===== src/rtl/arith_pkg.sv =====
// Shared arithmetic definitions for the datapath divide resource.
// Holds the divider FSM state type, default operand width and counter sizing.
package arith_pkg;

    typedef enum logic [1:0] {
        IDLE = 2'd0,
        RUN  = 2'd1,
        DONE = 2'd2
    } div_state_t;

    localparam int DIV_WIDTH = 8;

    // Bits needed to count WIDTH iterations (0 .. WIDTH-1).
    function automatic int cnt_width(input int width);
        return (width < 2) ? 1 : $clog2(width);
    endfunction

    localparam int DIV_CNT_W = cnt_width(DIV_WIDTH);

endpackage


===== src/rtl/div_step.sv =====
// One restoring-division step: shift the next dividend bit into the partial
// remainder, trial-subtract the divisor (x + ~y + 1) and keep or restore.
module div_step #(
    parameter int WIDTH = 8
) (
    input  logic [WIDTH:0]   p_in,
    input  logic             bit_in,
    input  logic [WIDTH-1:0] divisor,
    output logic [WIDTH:0]   p_out,
    output logic             q_bit
);

    logic [WIDTH+1:0] shifted;
    logic [WIDTH+1:0] diff;

    // Trial subtraction one bit wider than P so the top bit is the borrow.
    always_comb begin
        shifted = {p_in, bit_in};
        diff    = shifted + ~{2'b00, divisor} + {{(WIDTH+1){1'b0}}, 1'b1};
        q_bit   = ~diff[WIDTH+1];
        p_out   = q_bit ? diff[WIDTH:0] : shifted[WIDTH:0];
    end

endmodule


===== src/rtl/seq_divider8.sv =====
// Sequential restoring divider, one quotient bit per clock, with a
// start/busy/done handshake. Results and div_by_zero are held until the
// next completion.
// Optional build macro SEQ_DIVIDER8_SIGNED_EN: two's-complement operands,
// magnitudes divided then one extra sign fix-up cycle before done.
module seq_divider8
    import arith_pkg::*;
#(
    parameter int WIDTH = DIV_WIDTH
) (
    input  logic             clk,
    input  logic             rst,
    input  logic             start,
    input  logic [WIDTH-1:0] dividend,
    input  logic [WIDTH-1:0] divisor,
    output logic             busy,
    output logic             done,
    output logic [WIDTH-1:0] quotient,
    output logic [WIDTH-1:0] remainder,
    output logic             div_by_zero
);

    localparam int             CNT_W    = cnt_width(WIDTH);
    localparam logic [CNT_W-1:0] LAST_CNT = CNT_W'(WIDTH - 1);

    div_state_t       state_reg, state_next;
    logic [CNT_W-1:0] cnt_reg;
    logic [WIDTH:0]   p_reg;
    logic [WIDTH-1:0] q_reg;
    logic [WIDTH-1:0] d_reg;
    logic             zero_pend_reg;
    logic             done_reg;
    logic             dbz_reg;
    logic [WIDTH-1:0] quo_reg;
    logic [WIDTH-1:0] rem_reg;

    logic             accept;
    logic             divisor_zero;
    logic             iterate;
    logic             last_iter;
    logic             complete;
    logic [WIDTH:0]   p_step;
    logic             q_bit;
    logic [WIDTH-1:0] q_shift;
    logic [WIDTH-1:0] dividend_load;
    logic [WIDTH-1:0] divisor_load;

`ifdef SEQ_DIVIDER8_SIGNED_EN
    logic             fix_reg;
    logic             neg_q_reg;
    logic             neg_r_reg;
    logic [WIDTH-1:0] q_fixed;
    logic [WIDTH-1:0] r_fixed;
`endif

    div_step #(.WIDTH(WIDTH)) u_step (
        .p_in    (p_reg),
        .bit_in  (q_reg[WIDTH-1]),
        .divisor (d_reg),
        .p_out   (p_step),
        .q_bit   (q_bit)
    );

    assign q_shift = {q_reg[WIDTH-2:0], q_bit};

    // Operand conditioning on load and sign restoration of the results.
    always_comb begin
        divisor_zero = (divisor == '0);
`ifdef SEQ_DIVIDER8_SIGNED_EN
        divisor_load  = divisor[WIDTH-1] ? (~divisor + WIDTH'(1)) : divisor;
        // A zero divisor skips iteration, so keep the raw dividend for the remainder.
        dividend_load = (divisor_zero || !dividend[WIDTH-1]) ? dividend
                                                              : (~dividend + WIDTH'(1));
        q_fixed = neg_q_reg ? (~q_reg + WIDTH'(1)) : q_reg;
        r_fixed = neg_r_reg ? (~p_reg[WIDTH-1:0] + WIDTH'(1)) : p_reg[WIDTH-1:0];
`else
        divisor_load  = divisor;
        dividend_load = dividend;
`endif
    end

    // Handshake decode and next-state logic.
    always_comb begin
        busy    = (state_reg == RUN) || zero_pend_reg;
        accept  = start && !busy && ((state_reg == IDLE) || (state_reg == DONE));
`ifdef SEQ_DIVIDER8_SIGNED_EN
        iterate   = (state_reg == RUN) && !fix_reg;
        last_iter = iterate && (cnt_reg == LAST_CNT);
        complete  = (state_reg == RUN) && fix_reg;
`else
        iterate   = (state_reg == RUN);
        last_iter = iterate && (cnt_reg == LAST_CNT);
        complete  = last_iter;
`endif
        state_next = state_reg;
        case (state_reg)
            IDLE: begin
                if (accept) state_next = divisor_zero ? DONE : RUN;
            end
            RUN: begin
                if (complete) state_next = DONE;
            end
            DONE: begin
                // A zero-divisor request waits here one cycle before its done pulse.
                if (accept)              state_next = divisor_zero ? DONE : RUN;
                else if (!zero_pend_reg) state_next = IDLE;
            end
            default: state_next = IDLE;
        endcase
    end

    // FSM state register.
    always_ff @(posedge clk) begin
        if (rst) state_reg <= IDLE;
        else     state_reg <= state_next;
    end

    // Datapath: operand latch, iteration, completion and result registers.
    always_ff @(posedge clk) begin
        if (rst) begin
            cnt_reg       <= '0;
            p_reg         <= '0;
            q_reg         <= '0;
            d_reg         <= '0;
            zero_pend_reg <= 1'b0;
            done_reg      <= 1'b0;
            dbz_reg       <= 1'b0;
            quo_reg       <= '0;
            rem_reg       <= '0;
`ifdef SEQ_DIVIDER8_SIGNED_EN
            fix_reg       <= 1'b0;
            neg_q_reg     <= 1'b0;
            neg_r_reg     <= 1'b0;
`endif
        end else begin
            done_reg <= complete || zero_pend_reg;
            if (accept) begin
                cnt_reg       <= '0;
                p_reg         <= '0;
                q_reg         <= dividend_load;
                d_reg         <= divisor_load;
                zero_pend_reg <= divisor_zero;
`ifdef SEQ_DIVIDER8_SIGNED_EN
                fix_reg       <= 1'b0;
                neg_q_reg     <= dividend[WIDTH-1] ^ divisor[WIDTH-1];
                neg_r_reg     <= dividend[WIDTH-1];
`endif
            end else if (iterate) begin
                p_reg   <= p_step;
                q_reg   <= q_shift;
                cnt_reg <= cnt_reg + CNT_W'(1);
                if (last_iter) begin
`ifdef SEQ_DIVIDER8_SIGNED_EN
                    fix_reg <= 1'b1;
`else
                    quo_reg <= q_shift;
                    rem_reg <= p_step[WIDTH-1:0];
                    dbz_reg <= 1'b0;
`endif
                end
`ifdef SEQ_DIVIDER8_SIGNED_EN
            end else if (complete) begin
                quo_reg <= q_fixed;
                rem_reg <= r_fixed;
                dbz_reg <= 1'b0;
                fix_reg <= 1'b0;
`endif
            end else if (zero_pend_reg) begin
                quo_reg       <= '1;
                rem_reg       <= q_reg;
                dbz_reg       <= 1'b1;
                zero_pend_reg <= 1'b0;
            end
        end
    end

    assign done        = done_reg;
    assign quotient    = quo_reg;
    assign remainder   = rem_reg;
    assign div_by_zero = dbz_reg;

endmodule


===== config.mk =====
export PLATFORM = ihp-sg13g2
export DESIGN_NAME = seq_divider8
export DESIGN_NICKNAME = d
export VERILOG_FILES = /design/src/rtl/arith_pkg.sv /design/src/rtl/div_step.sv /design/src/rtl/seq_divider8.sv
export SDC_FILE = /design/constraint.sdc
export NUM_CORES = 1
export LEC_CHECK = 0
export ABC_AREA = 0
export BUFFER_PORTS_ARGS = -buffer_cell sg13g2_buf_4
export CORE_MARGIN = 24
export CORE_UTILIZATION = 55
export CTS_BUF_LIST = sg13g2_buf_8
export CTS_CLUSTER_SIZE = 7
export DETAILED_ROUTE_END_ITERATION = 6
export GPL_ROUTABILITY_DRIVEN = 1
export HOLD_SLACK_MARGIN = 0.08
export PLACE_DENSITY_LB_ADDON = 0.2
export SLEW_MARGIN = 20
export SYNTH_ARGS = -nofsm -noshare
export SYNTH_HDL_FRONTEND = slang
export SYNTH_HIERARCHICAL = 1
export SYNTH_SLANG_ARGS = --single-unit
export TNS_END_PERCENT = 20

===== constraint.sdc =====
create_clock -name clk -period 4.8 [get_ports clk]
set_input_delay 0.96 -clock clk [delete_from_list [all_inputs] [get_ports clk]]
set_output_delay 0.96 -clock clk [all_outputs]
set_load 0.01 [all_outputs]

==> results_tabular.tex, run 1 <==
\begin{tabular}{lr}
\hline
Metric & Value \\
\hline
\multicolumn{2}{l}{\textbf{Status}} \\
\quad Outcome & completed \\
\multicolumn{2}{l}{\textbf{Timing}} \\
\quad Final number of max-transition violations & 0 \\
\quad Transition time at the pin with the least slew margin & roughly 230 ps \\
\quad RSZ-0062 raised after global routing & false \\
\quad Clk\_skew & roughly 4.2 ps \\
\quad Final worst path period share & 0.381 \\
\quad Max-fanout violation count & 0 \\
\quad Final worst-path setup slack & roughly 3000 ps \\
\quad Setup TNS Final & 0 ps \\
\quad Fmax & 547 MHz \\
\quad Setup Viol. Count Final & 0 \\
\quad Slew Limit Headroom & 0.910 \\
\quad Final Hold Fails & 0 \\
\quad Post-layout minimum cycle time & about 1800 ps \\
\multicolumn{2}{l}{\textbf{Power}} \\
\quad Switching pwr & 174 uW \\
\quad Sw Ratio & 0.187 \\
\quad Clock Power Share & 0.265 \\
\quad Internal power consumption & $\sim$760 uW \\
\quad Leak pwr & 0.204 uW \\
\quad Maximum vdd ir drop & roughly 2.5 mV \\
\quad Total power & slightly above 900 uW \\
\quad Part of the power in combinational logic & 0.111 \\
\quad Portion of total power attributed to sequential cells & 0.624 \\
\quad Power Density & 148 mW/mm\^{}2 \\
\multicolumn{2}{l}{\textbf{Detailed routing}} \\
\quad Wire length on Metal3 & about 4400 microns \\
\quad Metal2 layer wirelength in the final routing & 5250 microns \\
\quad Residual antenna-violating net count after detailed routing & 0 \\
\quad Routed len/inst & around 23 microns \\
\quad Vias per std cell & $\sim$5.8 \\
\quad Top layer used by detailed routing & Metal5 \\
\quad Vias & roughly 2,500 \\
\quad \# DRC & 0 \\
\quad 1st-iter DRT viols & between 200 and 300 \\
\quad Detail Route Metal4 WL & $\sim$330 microns \\
\quad Initial DRT Pass Iterations & 4 \\
\quad Total Routed Length & 9970 microns \\
\multicolumn{2}{l}{\textbf{Logic synthesis}} \\
\quad Mapped Cells & 334 \\
\quad Unique masters post-synth & 36 \\
\quad Post-Synthesis Mean Instance Area & 15.6 sq um \\
\quad Netlist area before placement & $\sim$0.0052 sq mm \\
\quad Synthesis-stage register bit count & 49 \\
\quad Post-synthesis sequential area ratio & 0.460 \\
\quad Count of synthesis-stage warnings from yosys & 4 \\
\multicolumn{2}{l}{\textbf{Flow run}} \\
\quad Total of max-cap violations & 0 \\
\multicolumn{2}{l}{\textbf{GRT}} \\
\quad Via count of the first global-routing pass & $\sim$2,600 \\
\quad Initial antenna violation count & 0 \\
\quad First-pass GRT wire length & 16,300 microns \\
\quad Largest net degree at the start of global routing & 9 \\
\quad Global-route usage over all layers & 0.0665 \\
\quad Remaining global-route overflow & 0 \\
\multicolumn{2}{l}{\textbf{Placed design}} \\
\quad Placed wire-length estimate & $\sim$8100 microns \\
\quad Count of placed standard cells including taps & about 420 \\
\quad Number of I/O port buffers & 37 \\
\quad Setup Slack @ Placement & just over 3000 ps \\
\quad Global placer's final weighted congestion & 0.504 \\
\multicolumn{2}{l}{\textbf{Final layout}} \\
\quad Nets@finish & 453 \\
\quad Share of cells above drive strength 1 & 0.164 \\
\quad Largest register FFs & 9 \\
\quad Synthesis-to-finish area growth & 20.3\% \\
\quad Number of fillers in the final layout & 501 \\
\quad Layout Cells excl Fill & 439 \\
\quad Ant. Diodes & 0 \\
\quad Commonest non-fill, non-tap cells in the layout & sg13g2\_dfrbpq\_1 (49), sg13g2\_tiehi (49), sg13g2\_nand2\_1 (43), sg13g2\_nor2\_1 (43), sg13g2\_buf\_4 (37) \\
\multicolumn{2}{l}{\textbf{Setup path}} \\
\quad Worst setup SP type & flop \\
\quad Critical setup path kind & reg2reg \\
\quad Required time at the worst-slack endpoint & 4820 ps \\
\quad Largest fanout on the critical path & 8 \\
\quad Data arrival time of the critical path & roughly 1900 ps \\
\quad Endpoint kind of the worst setup timing path & flop \\
\multicolumn{2}{l}{\textbf{Die}} \\
\quad Count of standard-cell rows & 25 \\
\quad Die Y & between 100 and 150 microns \\
\quad Initial core utilization & 0.570 \\
\quad Full die area & between 0.02 and 0.025 sq mm \\
\quad Width of the die & 145 microns \\
\quad Core region area & $\sim$0.0092 sq mm \\
\quad Well tap count & 0 \\
\quad Number of ports placed on the die boundary & 38 \\
\multicolumn{2}{l}{\textbf{Clocking}} \\
\quad Hold-fix buffers, CTS & 0 \\
\quad Worst-Skew Late Latency & $\sim$170 ps \\
\quad Clock Sinks & just under 50 \\
\quad Number of levels in the clock H-tree & 3 \\
\quad Clock input transition at the sequential cells of the worst setup and hold paths & about 30 ps \\
\quad Postcts setup bufs & 0 \\
\quad Clock tree root buffer cell & sg13g2\_buf\_8 \\
\quad Clock tree from TritonCTS & done \\
\quad Clock buffer depth & 2 \\
\quad Number of clock buffers inserted by TritonCTS & 9 \\
\quad Resize count post-CTS & 0 \\
\multicolumn{2}{l}{\textbf{Min path}} \\
\quad Kind of path behind the tightest hold check & reg2reg \\
\hline
\end{tabular}
-- worst max-delay path, stage by stage, from the launching register on --
cell	delay, ps
sg13g2_dfrbpq_1	190
sg13g2_nor2b_2	170
sg13g2_o21ai_1	140
sg13g2_a21o_1	220
sg13g2_nor3_2	200
sg13g2_nor3_2	140
sg13g2_nor4_1	210
sg13g2_xor2_1	180
sg13g2_nor2_1	70
sg13g2_nor4_1	160
-- metal layers --
metal   GRT usage  vias to the layer above
Metal2      0.174                     1123
Metal1          -                     1345
Metal4          0                        2
Metal3      0.100                       72
Metal5          0                        -
-- power by group through the flow --
stage | logic (uW) | clock network, uW | registers [uW]
after detailed placement | 102 | 0 | 586
after global placement | 99.8 | 0 | 586
after global routing | 114 | 269 | 582
final | 103 | 246 | 581
after floorplan | 77.9 | 0 | 582
after CTS | 102 | 251 | 581
-- through the flow --
step	instance area [sq um]	hold slack (ps)	util
floorplan	5570	273	-
global placement	6030	286	0.658
detailed placement	6030	300	0.658
CTS	6280	309	0.686
global route	6280	322	0.686
finish	6280	303	0.686
-- cell families after synthesis --
| family | share of synthesized area |
|---|---|
| simple gates | 0.321 |
| compound gates | 0.110 |
| flops | 0.460 |
| buf+inv | 0.0622 |
| xor+xnor | 0.0417 |
| mux | 0.00348 |
| other cells | 0.00139 |
-- Yosys cell counts --
library cell	count	area, sq um
sg13g2_tiehi	1	7.26
sg13g2_nand4_1	1	10.9
sg13g2_nor2_1	43	312
sg13g2_nor3_2	11	180
sg13g2_a221oi_1	10	145
sg13g2_xnor2_1	9	131
sg13g2_inv_1	9	49.0
sg13g2_a22oi_1	2	21.7
sg13g2_o21ai_1	10	90.7
sg13g2_buf_2	5	45.4
sg13g2_and2_1	10	90.7
sg13g2_nand2_2	2	21.8
sg13g2_mux2_1	1	18.1
sg13g2_buf_8	4	94.3
sg13g2_or2_1	3	27.2
sg13g2_nor4_1	11	120
sg13g2_buf_1	6	43.5
sg13g2_dfrbpq_1	49	2400
sg13g2_nor2_2	3	32.7
sg13g2_nor2b_1	2	18.1
sg13g2_a21o_1	2	25.4
sg13g2_xor2_1	6	87.1
sg13g2_a21oi_2	2	29.0
sg13g2_inv_16	1	34.5
sg13g2_nor4_2	1	21.8
sg13g2_or3_2	3	43.5
sg13g2_or3_1	1	12.7
sg13g2_buf_4	4	58.1
sg13g2_a21oi_1	29	263
sg13g2_nor3_1	32	290
sg13g2_nor2b_2	2	25.4
sg13g2_nand3_1	7	63.5
sg13g2_nand2_1	43	312
sg13g2_nand2b_1	6	54.4
sg13g2_nand2b_2	1	14.5
sg13g2_and3_1	2	25.4
-- cell type report --
type	instances	area (sq um)	area share
Clock buffer	9	212	0.0338
Clock inverter	7	38.1	0.00607
Inverter	10	83.5	0.0133
Multi-Input combinational cell	255	2490	0.396
Sequential cell	49	2400	0.382
Tie cell	49	356	0.0566
Timing Repair Buffer	60	704	0.112
-- path summary, 6_finish.rpt --
kind         slack [ps]   startpoint      endpoint  depth (start not counted)
max reg2reg        2970     d_reg[0]  remainder[5]                          9
min                 300  div_by_zero   div_by_zero                          2
min reg2reg         300  div_by_zero   div_by_zero                          2
max                2970     d_reg[0]  remainder[5]                          9
No activity file was read; power rests on OpenSTA's default activity.
==> run 2, diff against run 1 <==
- ABC_AREA: 0 -> 1
- clock period: 4.8 -> 1.7 ns (I/O delays scaled with it)
==> run 2 against run 1 <==
Flip-flop and latch count unchanged. Via count down 7.2%. Fmax up 4.0%. Utilization up 3.3 points. Largest power group unchanged. Register-to-register slack worse by 3000 ps. Synthesized cell count down 1.2%. Cell count up 3.6%. Combinational power rose to 4.7 times the previous value. Die area down 4.5%. Sequential power rose to 2.9 times the previous value. Critical endpoint is now remainder[3]. Largest cell class is now sequential cells. Wire length down 13%. Non-clock buffer count up 16. The flow now finishes with violations (setup timing).
==> results_tabular.tex, run 2 <==
\begin{tabular}{lr}
\hline
Metric & Value \\
\hline
\multicolumn{2}{l}{\textbf{Timing}} \\
\quad Post-layout minimum cycle time & around 1800 ps \\
\quad Final worst path period share & 1.03 \\
\quad Setup Viol. Count Final & 16 \\
\quad RSZ-0062 raised after global routing & true \\
\quad Final Hold Fails & 0 \\
\quad Final number of max-transition violations & 0 \\
\quad Final worst-path setup slack & -57.6 ps \\
\quad Clk\_skew & slightly below 4 ps \\
\quad Fmax & approximately 570 MHz \\
\quad Transition time at the pin with the least slew margin & 262 ps \\
\quad Max-fanout violation count & 0 \\
\quad Slew Limit Headroom & 0.896 \\
\multicolumn{2}{l}{\textbf{Logic synthesis}} \\
\quad Simple logic cell fraction of the synthesized area & 0.235 \\
\quad Parity-gate share of the synthesized area counting xor and xnor cells & 0.0298 \\
\quad Post-Synthesis Mean Instance Area & between 10 and 15 sq um \\
\quad Top cells by count, synth & sg13g2\_nand2\_1 (59), sg13g2\_dfrbpq\_1 (49), sg13g2\_a21oi\_1 (43), sg13g2\_o21ai\_1 (39), sg13g2\_inv\_1 (32) \\
\quad Dominant combinational cell family by area after synthesis & simple AND/OR/NAND/NOR gates \\
\quad Post-synthesis sequential area ratio & 0.493 \\
\quad Unique masters post-synth & 25 \\
\quad Mapped Cells & 330 \\
\quad Synth top area share & 0.493 \\
\quad Count of synthesis-stage warnings from yosys & 4 \\
\quad Dominant cell type by area after synthesis & sg13g2\_dfrbpq\_1 \\
\quad Synthesis-stage register bit count & between 40 and 50 \\
\quad Compound-gate portion of the synthesized area & 0.155 \\
\quad Multiplexer area fraction after synthesis & 0 \\
\quad Flip-flop cell with the highest count after synthesis & sg13g2\_dfrbpq\_1 \\
\quad Cell types occupying the most area after synthesis & sg13g2\_dfrbpq\_1 (49\%), sg13g2\_nand2\_1 (8.8\%), sg13g2\_a21oi\_1 (8.0\%) \\
\quad Netlist area before placement & 0.00487 sq mm \\
\quad Most used standard cell by instance count after synthesis & sg13g2\_nand2\_1 \\
\multicolumn{2}{l}{\textbf{Setup path}} \\
\quad Worst setup SP type & flop \\
\quad Launch instance of the worst register-to-register path & d\_reg[1] \\
\quad Required time at the worst-slack endpoint & 1750 ps \\
\quad Depth of the worst register-to-register path & 19 \\
\quad Endpoint kind of the worst setup timing path & flop \\
\quad Cell-by-cell trace of the critical path & inv\_2 > nor2\_1 > o21ai\_1 > nand2\_1 > nand2\_2 > nand2\_2 > nand3\_1 > nand3\_1 > nand2\_1 > nand3\_1 > nand2\_1 > nand2\_1 > nand2\_2 > buf\_1 > nor2\_1 > a21oi\_1 > nor2b\_1 > nor3\_2 > nor2\_1 \\
\quad Slack of the worst reg-to-reg path & -60 ps \\
\quad Data arrival time of the critical path & between 1500 and 2000 ps \\
\quad Biggest cell delay along the critical path & about 190 ps \\
\quad Critical path's top delay family & simple AND/OR/NAND/NOR gates \\
\quad Dominant cell type by count on the critical path & sg13g2\_nand2\_1 \\
\quad Critical path buffer and inverter count & 2 \\
\quad Critical setup path kind & reg2reg \\
\quad Largest fanout on the critical path & 6 \\
\quad Max stage delay cell, worst path & sg13g2\_dfrbpq\_2 \\
\quad Endpoint of the most critical register-to-register path & remainder[3] \\
\multicolumn{2}{l}{\textbf{Status}} \\
\quad Violated checks & setup timing \\
\quad Outcome & finished with violations \\
\multicolumn{2}{l}{\textbf{Die}} \\
\quad Full die area & approximately 0.02 sq mm \\
\quad Count of standard-cell rows & 24 \\
\quad Width of the die & roughly 140 microns \\
\quad Initial core utilization & 0.571 \\
\quad Die Y & roughly 140 microns \\
\quad Well tap count & 0 \\
\quad Number of ports placed on the die boundary & 38 \\
\quad Core region area & between 0.008 and 0.009 sq mm \\
\multicolumn{2}{l}{\textbf{Min path}} \\
\quad Hold depth & 2 \\
\quad Min-Delay Startpoint & div\_by\_zero \\
\quad Kind of path behind the tightest hold check & reg2reg \\
\quad Hold endpoint & div\_by\_zero \\
\multicolumn{2}{l}{\textbf{Placed design}} \\
\quad Global placer's final weighted congestion & 0.461 \\
\quad Placed wire-length estimate & $\sim$6800 microns \\
\quad Number of I/O port buffers & 37 \\
\multicolumn{2}{l}{\textbf{Power}} \\
\quad Total power & 2880 uW \\
\quad Maximum vdd ir drop & 4.80 mV \\
\quad Power Density & 469 mW/mm\^{}2 \\
\quad Leak pwr & about 0.18 uW \\
\multicolumn{2}{l}{\textbf{Clocking}} \\
\quad Clock tree root buffer cell & sg13g2\_buf\_8 \\
\quad Clock buffer depth & 2 \\
\quad Clock input transition at the sequential cells of the worst setup and hold paths & $\sim$30 ps \\
\quad Hold-fix buffers, CTS & 0 \\
\quad Worst-Skew Late Latency & approximately 180 ps \\
\quad Clock tree from TritonCTS & done \\
\quad Number of clock buffers inserted by TritonCTS & 9 \\
\quad Number of levels in the clock H-tree & 3 \\
\quad Clock Sinks & just under 50 \\
\multicolumn{2}{l}{\textbf{Detailed routing}} \\
\quad Initial DRT Pass Iterations & 4 \\
\quad Vias per std cell & slightly above 5 \\
\quad Routed len/inst & about 19 microns \\
\quad Residual antenna-violating net count after detailed routing & 0 \\
\quad Vias & 2,359 \\
\quad \# DRC & 0 \\
\quad Total Routed Length & between 8000 and 9000 microns \\
\quad 1st-iter DRT viols & 210 \\
\multicolumn{2}{l}{\textbf{Final layout}} \\
\quad Synthesis-to-finish area growth & 26.0\% \\
\quad Utilization after layout & 0.719 \\
\quad Nets@finish & $\sim$470 \\
\quad Ant. Diodes & 0 \\
\quad Commonest non-fill, non-tap cells in the layout & sg13g2\_nand2\_1 (58), sg13g2\_tiehi (49), sg13g2\_dfrbpq\_1 (45) \\
\quad Largest register FFs & 9 \\
\quad Share of cells above drive strength 1 & 0.178 \\
\quad Leading cell type in the layout, fill and taps excluded & sg13g2\_nand2\_1 \\
\multicolumn{2}{l}{\textbf{GRT}} \\
\quad First-pass GRT wire length & around 14,000 microns \\
\quad Largest net degree at the start of global routing & 9 \\
\quad Remaining global-route overflow & 0 \\
\quad Global-route usage over all layers & 0.0621 \\
\quad Via count of the first global-routing pass & between 2,000 and 2,500 \\
\quad Initial antenna violation count & 0 \\
\multicolumn{2}{l}{\textbf{Flow run}} \\
\quad Total of max-cap violations & 0 \\
\hline
\end{tabular}
-- run 2: changes by cell type after synthesis, moves of 10 or more --
| cell | delta |
|---|---|
| sg13g2_nor2_1 | -15 |
| sg13g2_o21ai_1 | +29 |
| sg13g2_nor2b_1 | +10 |
| sg13g2_a21oi_1 | +14 |
| sg13g2_nor3_1 | -29 |
| sg13g2_and2_1 | -10 |
| sg13g2_nand3_1 | +10 |
| sg13g2_nand2_1 | +16 |
| sg13g2_nor4_1 | -11 |
| sg13g2_a221oi_1 | -10 |
| sg13g2_inv_1 | +23 |
-- run 2: worst min-delay path, cell delays in order, from the launching register on --
cell	delay, ps
sg13g2_dfrbpq_1	180
sg13g2_nand2_1	40
sg13g2_a21oi_1	60
-- run 2: report_power, final --
part	switching (uW)	internal (uW)	total, uW
clock	296	402	698
combinational	256	224	480
sequential	35.5	1660	1700
-- run 2: routing by layer --
metal   track usage  part of all wire  up-vias  routed length [microns]
Metal1            -                 -     1304                        -
Metal2        0.161              0.54     1005                     4710
Metal3       0.0947              0.43       50                     3710
Metal4            0             0.034        0                      294
Metal5            0                 0        -                        0
-- run 2: how the worst max path moves through the flow --
stage          slack (ps)      from  cells past startpoint           end
5_1_grt              -190  d_reg[1]                     19      p_reg[0]
3_3_place_gp           -1  q_reg[7]                     16  remainder[4]
3_5_place_dp         -100  q_reg[7]                     16  remainder[5]
2_1_floorplan         120  d_reg[0]                     19  remainder[6]
4_1_cts               -10  d_reg[2]                     15  remainder[5]
6_report              -60  d_reg[1]                     19  remainder[3]
-- run 2: cell families (layout without fill, tap and decap cells) --
group	after synthesis	count (layout)
and+or+nand+nor	136	136
AOI/OAI and AO/OA	83	83
buffers and inverters	51	128
DFF	49	49
xor gates and xnor gates	10	10
other	1	49
-- run 2: stage by stage --
step | hold slack, ps | worst slack [ps] | area [sq um] | std cells | TNS [ps]
after detailed placement | 299 | -100 | 5780 | 430 | -1030
final | 304 | -57.6 | 6140 | 455 | -512
after global placement | 294 | -1.49 | 5780 | 430 | -1.49
after global routing | 323 | -192 | 6140 | 455 | -2740
after CTS | 308 | -10.8 | 6070 | 448 | -10.8
after floorplan | 285 | 121 | 5220 | 378 | 0
-- run 2: what timing repair did --
| item | in CTS | in global routing |
|---|---|---|
| pin swaps | 1 | 3 |
| resized for setup | 8 | 7 |
| setup buffers | 2 | 7 |
| setup endpoints to repair | 15 | 17 |
-- run 2: layout make-up --
| class | instances | area (sq um) |
|---|---|---|
| Tie cell | 49 | 356 |
| Timing Repair Buffer | 76 | 827 |
| Clock buffer | 9 | 212 |
| Sequential cell | 49 | 2410 |
| Inverter | 36 | 218 |
| Multi-Input combinational cell | 229 | 2080 |
| Fill cell | 428 | 2400 |
| Clock inverter | 7 | 38.1 |
==> run 3, diff against run 2 <==
--- a/config.mk
+++ b/config.mk
@@ -16,4 +16,5 @@
 export HOLD_SLACK_MARGIN = 0.08
 export PLACE_DENSITY_LB_ADDON = 0.2
+export SKIP_CTS_REPAIR_TIMING = 1
 export SLEW_MARGIN = 20
 export SYNTH_ARGS = -nofsm -noshare
==> constraint.sdc (replaced) <==
create_clock -name clk -period 1.7 [get_ports clk]
set_input_delay 0.085 -clock clk [delete_from_list [all_inputs] [get_ports clk]]
set_output_delay 0.085 -clock clk [all_outputs]
set_load 0.01 [all_outputs]
==> run 3 against run 2 <==
The flow still finishes with violations (setup timing). Utilization grew 0.11 points. Cell count shrank 1.1%. Sequential share of layout area shrank 0.058 points. Die area is the same. Worst hold slack lost 220 ps. Critical endpoint is now remainder[0]. Via count is essentially flat.
==> results_tabular.tex, run 3 (synthesis results as in run 2) <==
\begin{tabular}{lr}
\hline
Metric & Value \\
\hline
\multicolumn{2}{l}{\textbf{Power}} \\
\quad Total power & 2880 uW \\
\quad Leak pwr & roughly 0.18 uW \\
\quad Maximum vdd ir drop & 4.53 mV \\
\quad Power Density & around 470 mW/mm\^{}2 \\
\multicolumn{2}{l}{\textbf{Status}} \\
\quad Violated checks & setup timing \\
\quad Outcome & finished with violations \\
\multicolumn{2}{l}{\textbf{Final layout}} \\
\quad Layout Cells excl Fill & 450 \\
\quad Area of combinational cells with multiple inputs & 0.00210 sq mm \\
\quad Share of cells above drive strength 1 & 0.193 \\
\quad Number of fillers in the final layout & 434 \\
\quad Area taken by flip-flops and latches & $\sim$0.0024 sq mm \\
\quad Nets@finish & roughly 460 \\
\quad Leading cell type in the layout, fill and taps excluded & sg13g2\_nand2\_1 \\
\quad Largest register FFs & 9 \\
\quad Commonest non-fill, non-tap cells in the layout & sg13g2\_nand2\_1 (58), sg13g2\_tiehi (49), sg13g2\_dfrbpq\_1 (45) \\
\quad Ant. Diodes & 0 \\
\quad Synthesis-to-finish area growth & 26.1\% \\
\multicolumn{2}{l}{\textbf{GRT}} \\
\quad Global-route usage over all layers & 0.0633 \\
\quad Remaining global-route overflow & 0 \\
\quad First-pass GRT wire length & 14,300 microns \\
\quad Via count of the first global-routing pass & roughly 2,400 \\
\quad Largest net degree at the start of global routing & 9 \\
\quad Initial antenna violation count & 0 \\
\multicolumn{2}{l}{\textbf{Detailed routing}} \\
\quad Residual antenna-violating net count after detailed routing & 0 \\
\quad 1st-iter DRT viols & between 150 and 200 \\
\quad Vias per std cell & about 5.2 \\
\quad Initial DRT Pass Iterations & 4 \\
\quad Routed len/inst & roughly 20 microns \\
\quad Vias & 2,357 \\
\quad \# DRC & 0 \\
\quad Total Routed Length & between 8000 and 9000 microns \\
\multicolumn{2}{l}{\textbf{Setup path}} \\
\quad Endpoint kind of the worst setup timing path & flop \\
\quad Required time at the worst-slack endpoint & 1760 ps \\
\quad Largest fanout on the critical path & 7 \\
\quad Biggest cell delay along the critical path & about 180 ps \\
\quad Depth of the worst register-to-register path & 20 \\
\quad Dominant cell type by count on the critical path & sg13g2\_nand2\_1 \\
\quad Max stage delay cell, worst path & sg13g2\_dfrbpq\_2 \\
\quad Data arrival time of the critical path & $\sim$1900 ps \\
\quad Cell-by-cell trace of the critical path & inv\_2 > nor2\_2 > o21ai\_1 > nand2\_1 > nand2\_2 > nand2\_2 > nand3\_1 > nand3\_1 > nand2\_1 > nand3\_1 > nand2\_1 > nand2\_2 > nand2\_2 > buf\_2 > nand2\_1 > nand2\_1 > nand2\_1 > nor2b\_2 > nor3\_2 > nor2\_1 \\
\quad Critical setup path kind & reg2reg \\
\quad Worst setup SP type & flop \\
\multicolumn{2}{l}{\textbf{Timing}} \\
\quad Final worst-path setup slack & -112 ps \\
\quad Final number of max-transition violations & 0 \\
\quad Final Hold Fails & 0 \\
\quad Fmax & around 550 MHz \\
\quad Clk\_skew & 3.98 ps \\
\quad Setup Viol. Count Final & 16 \\
\quad RSZ-0062 raised after global routing & true \\
\quad Transition time at the pin with the least slew margin & between 200 and 250 ps \\
\quad Worst hold slack & roughly 80 ps \\
\quad Max-fanout violation count & 0 \\
\quad Setup TNS Final & -1320 ps \\
\quad Post-layout minimum cycle time & 1810 ps \\
\quad Final worst path period share & 1.07 \\
\quad Slew Limit Headroom & 0.900 \\
\multicolumn{2}{l}{\textbf{Placed design}} \\
\quad Number of I/O port buffers & 37 \\
\quad Count of placed standard cells including taps & around 430 \\
\quad Setup Slack @ Placement & -119 ps \\
\quad Global placer's final weighted congestion & about 0.46 \\
\quad Placed wire-length estimate & 7070 microns \\
\multicolumn{2}{l}{\textbf{Die}} \\
\quad Full die area & around 0.02 sq mm \\
\quad Number of ports placed on the die boundary & 38 \\
\quad Width of the die & around 140 microns \\
\quad Count of standard-cell rows & 24 \\
\quad Initial core utilization & 0.571 \\
\quad Core region area & approximately 0.0085 sq mm \\
\quad Well tap count & 0 \\
\quad Die Y & approximately 140 microns \\
\multicolumn{2}{l}{\textbf{Clocking}} \\
\quad Number of levels in the clock H-tree & 3 \\
\quad Clock buffer depth & 2 \\
\quad Clock input transition at the sequential cells of the worst setup and hold paths & approximately 30 ps \\
\quad Worst-Skew Late Latency & approximately 170 ps \\
\quad Clock Sinks & a little under 50 \\
\quad Clock tree from TritonCTS & done \\
\quad Number of clock buffers inserted by TritonCTS & 9 \\
\quad Clock tree root buffer cell & sg13g2\_buf\_8 \\
\multicolumn{2}{l}{\textbf{Min path}} \\
\quad Kind of path behind the tightest hold check & in2reg \\
\quad Hold depth & 3 \\
\multicolumn{2}{l}{\textbf{Flow run}} \\
\quad Total of max-cap violations & 0 \\
\hline
\end{tabular}
-- run 3: cell types whose count changed in the layout (fill, tap and decap cells not counted), sizes merged --
cell and change:
buf -7, dlygate4sd3 +2
-- run 3: layer usage --
metal,wire [microns],vias up,share of wire,global-route usage
Metal4,165,2,0.018,0
Metal1,-,1296,-,-
Metal3,3650,40,0.41,0.0907
Metal5,4,-,0.00045,0
Metal2,5160,1019,0.57,0.173
-- run 3: final timing paths --
kind	from	to	slack (ps)
worst max-delay path	d_reg[1]	remainder[0]	-110
worst max register to register	d_reg[1]	remainder[0]	-110
worst min register to register	quotient[4]	quotient[4]	310
worst min-delay path	dividend[1]	q_reg[1]	80
-- run 3: where the power goes --
group	switching [uW]	internal [uW]
combinational	263	219
sequential	35.6	1660
clock	297	402
-- run 3: worst max-delay path: cells and delay by family, from the launching register on --
family	cells	cell delay, ps
AND/OR/NAND/NOR	17	1210
buffers and inverters	2	150
flip-flops	1	180
AO/OA/AOI/OAI	1	150
-- run 3: area by class of cell --
type                       instances  area share
sequential                        49       0.392
multi-input combinational        229       0.342
clock buffer                       9      0.0345
timing repair buffer              71       0.132
inverter                          36      0.0354
clock inverter                     7     0.00620
tie                               49      0.0579
-- run 3: through the flow --
step                      cell area [sq um]  utilization
final                                  6150        0.720
after global routing                   6150        0.720
after global placement                 5760        0.675
after detailed placement               5760        0.675
after floorplan                        5220            -
after CTS                              6010        0.705
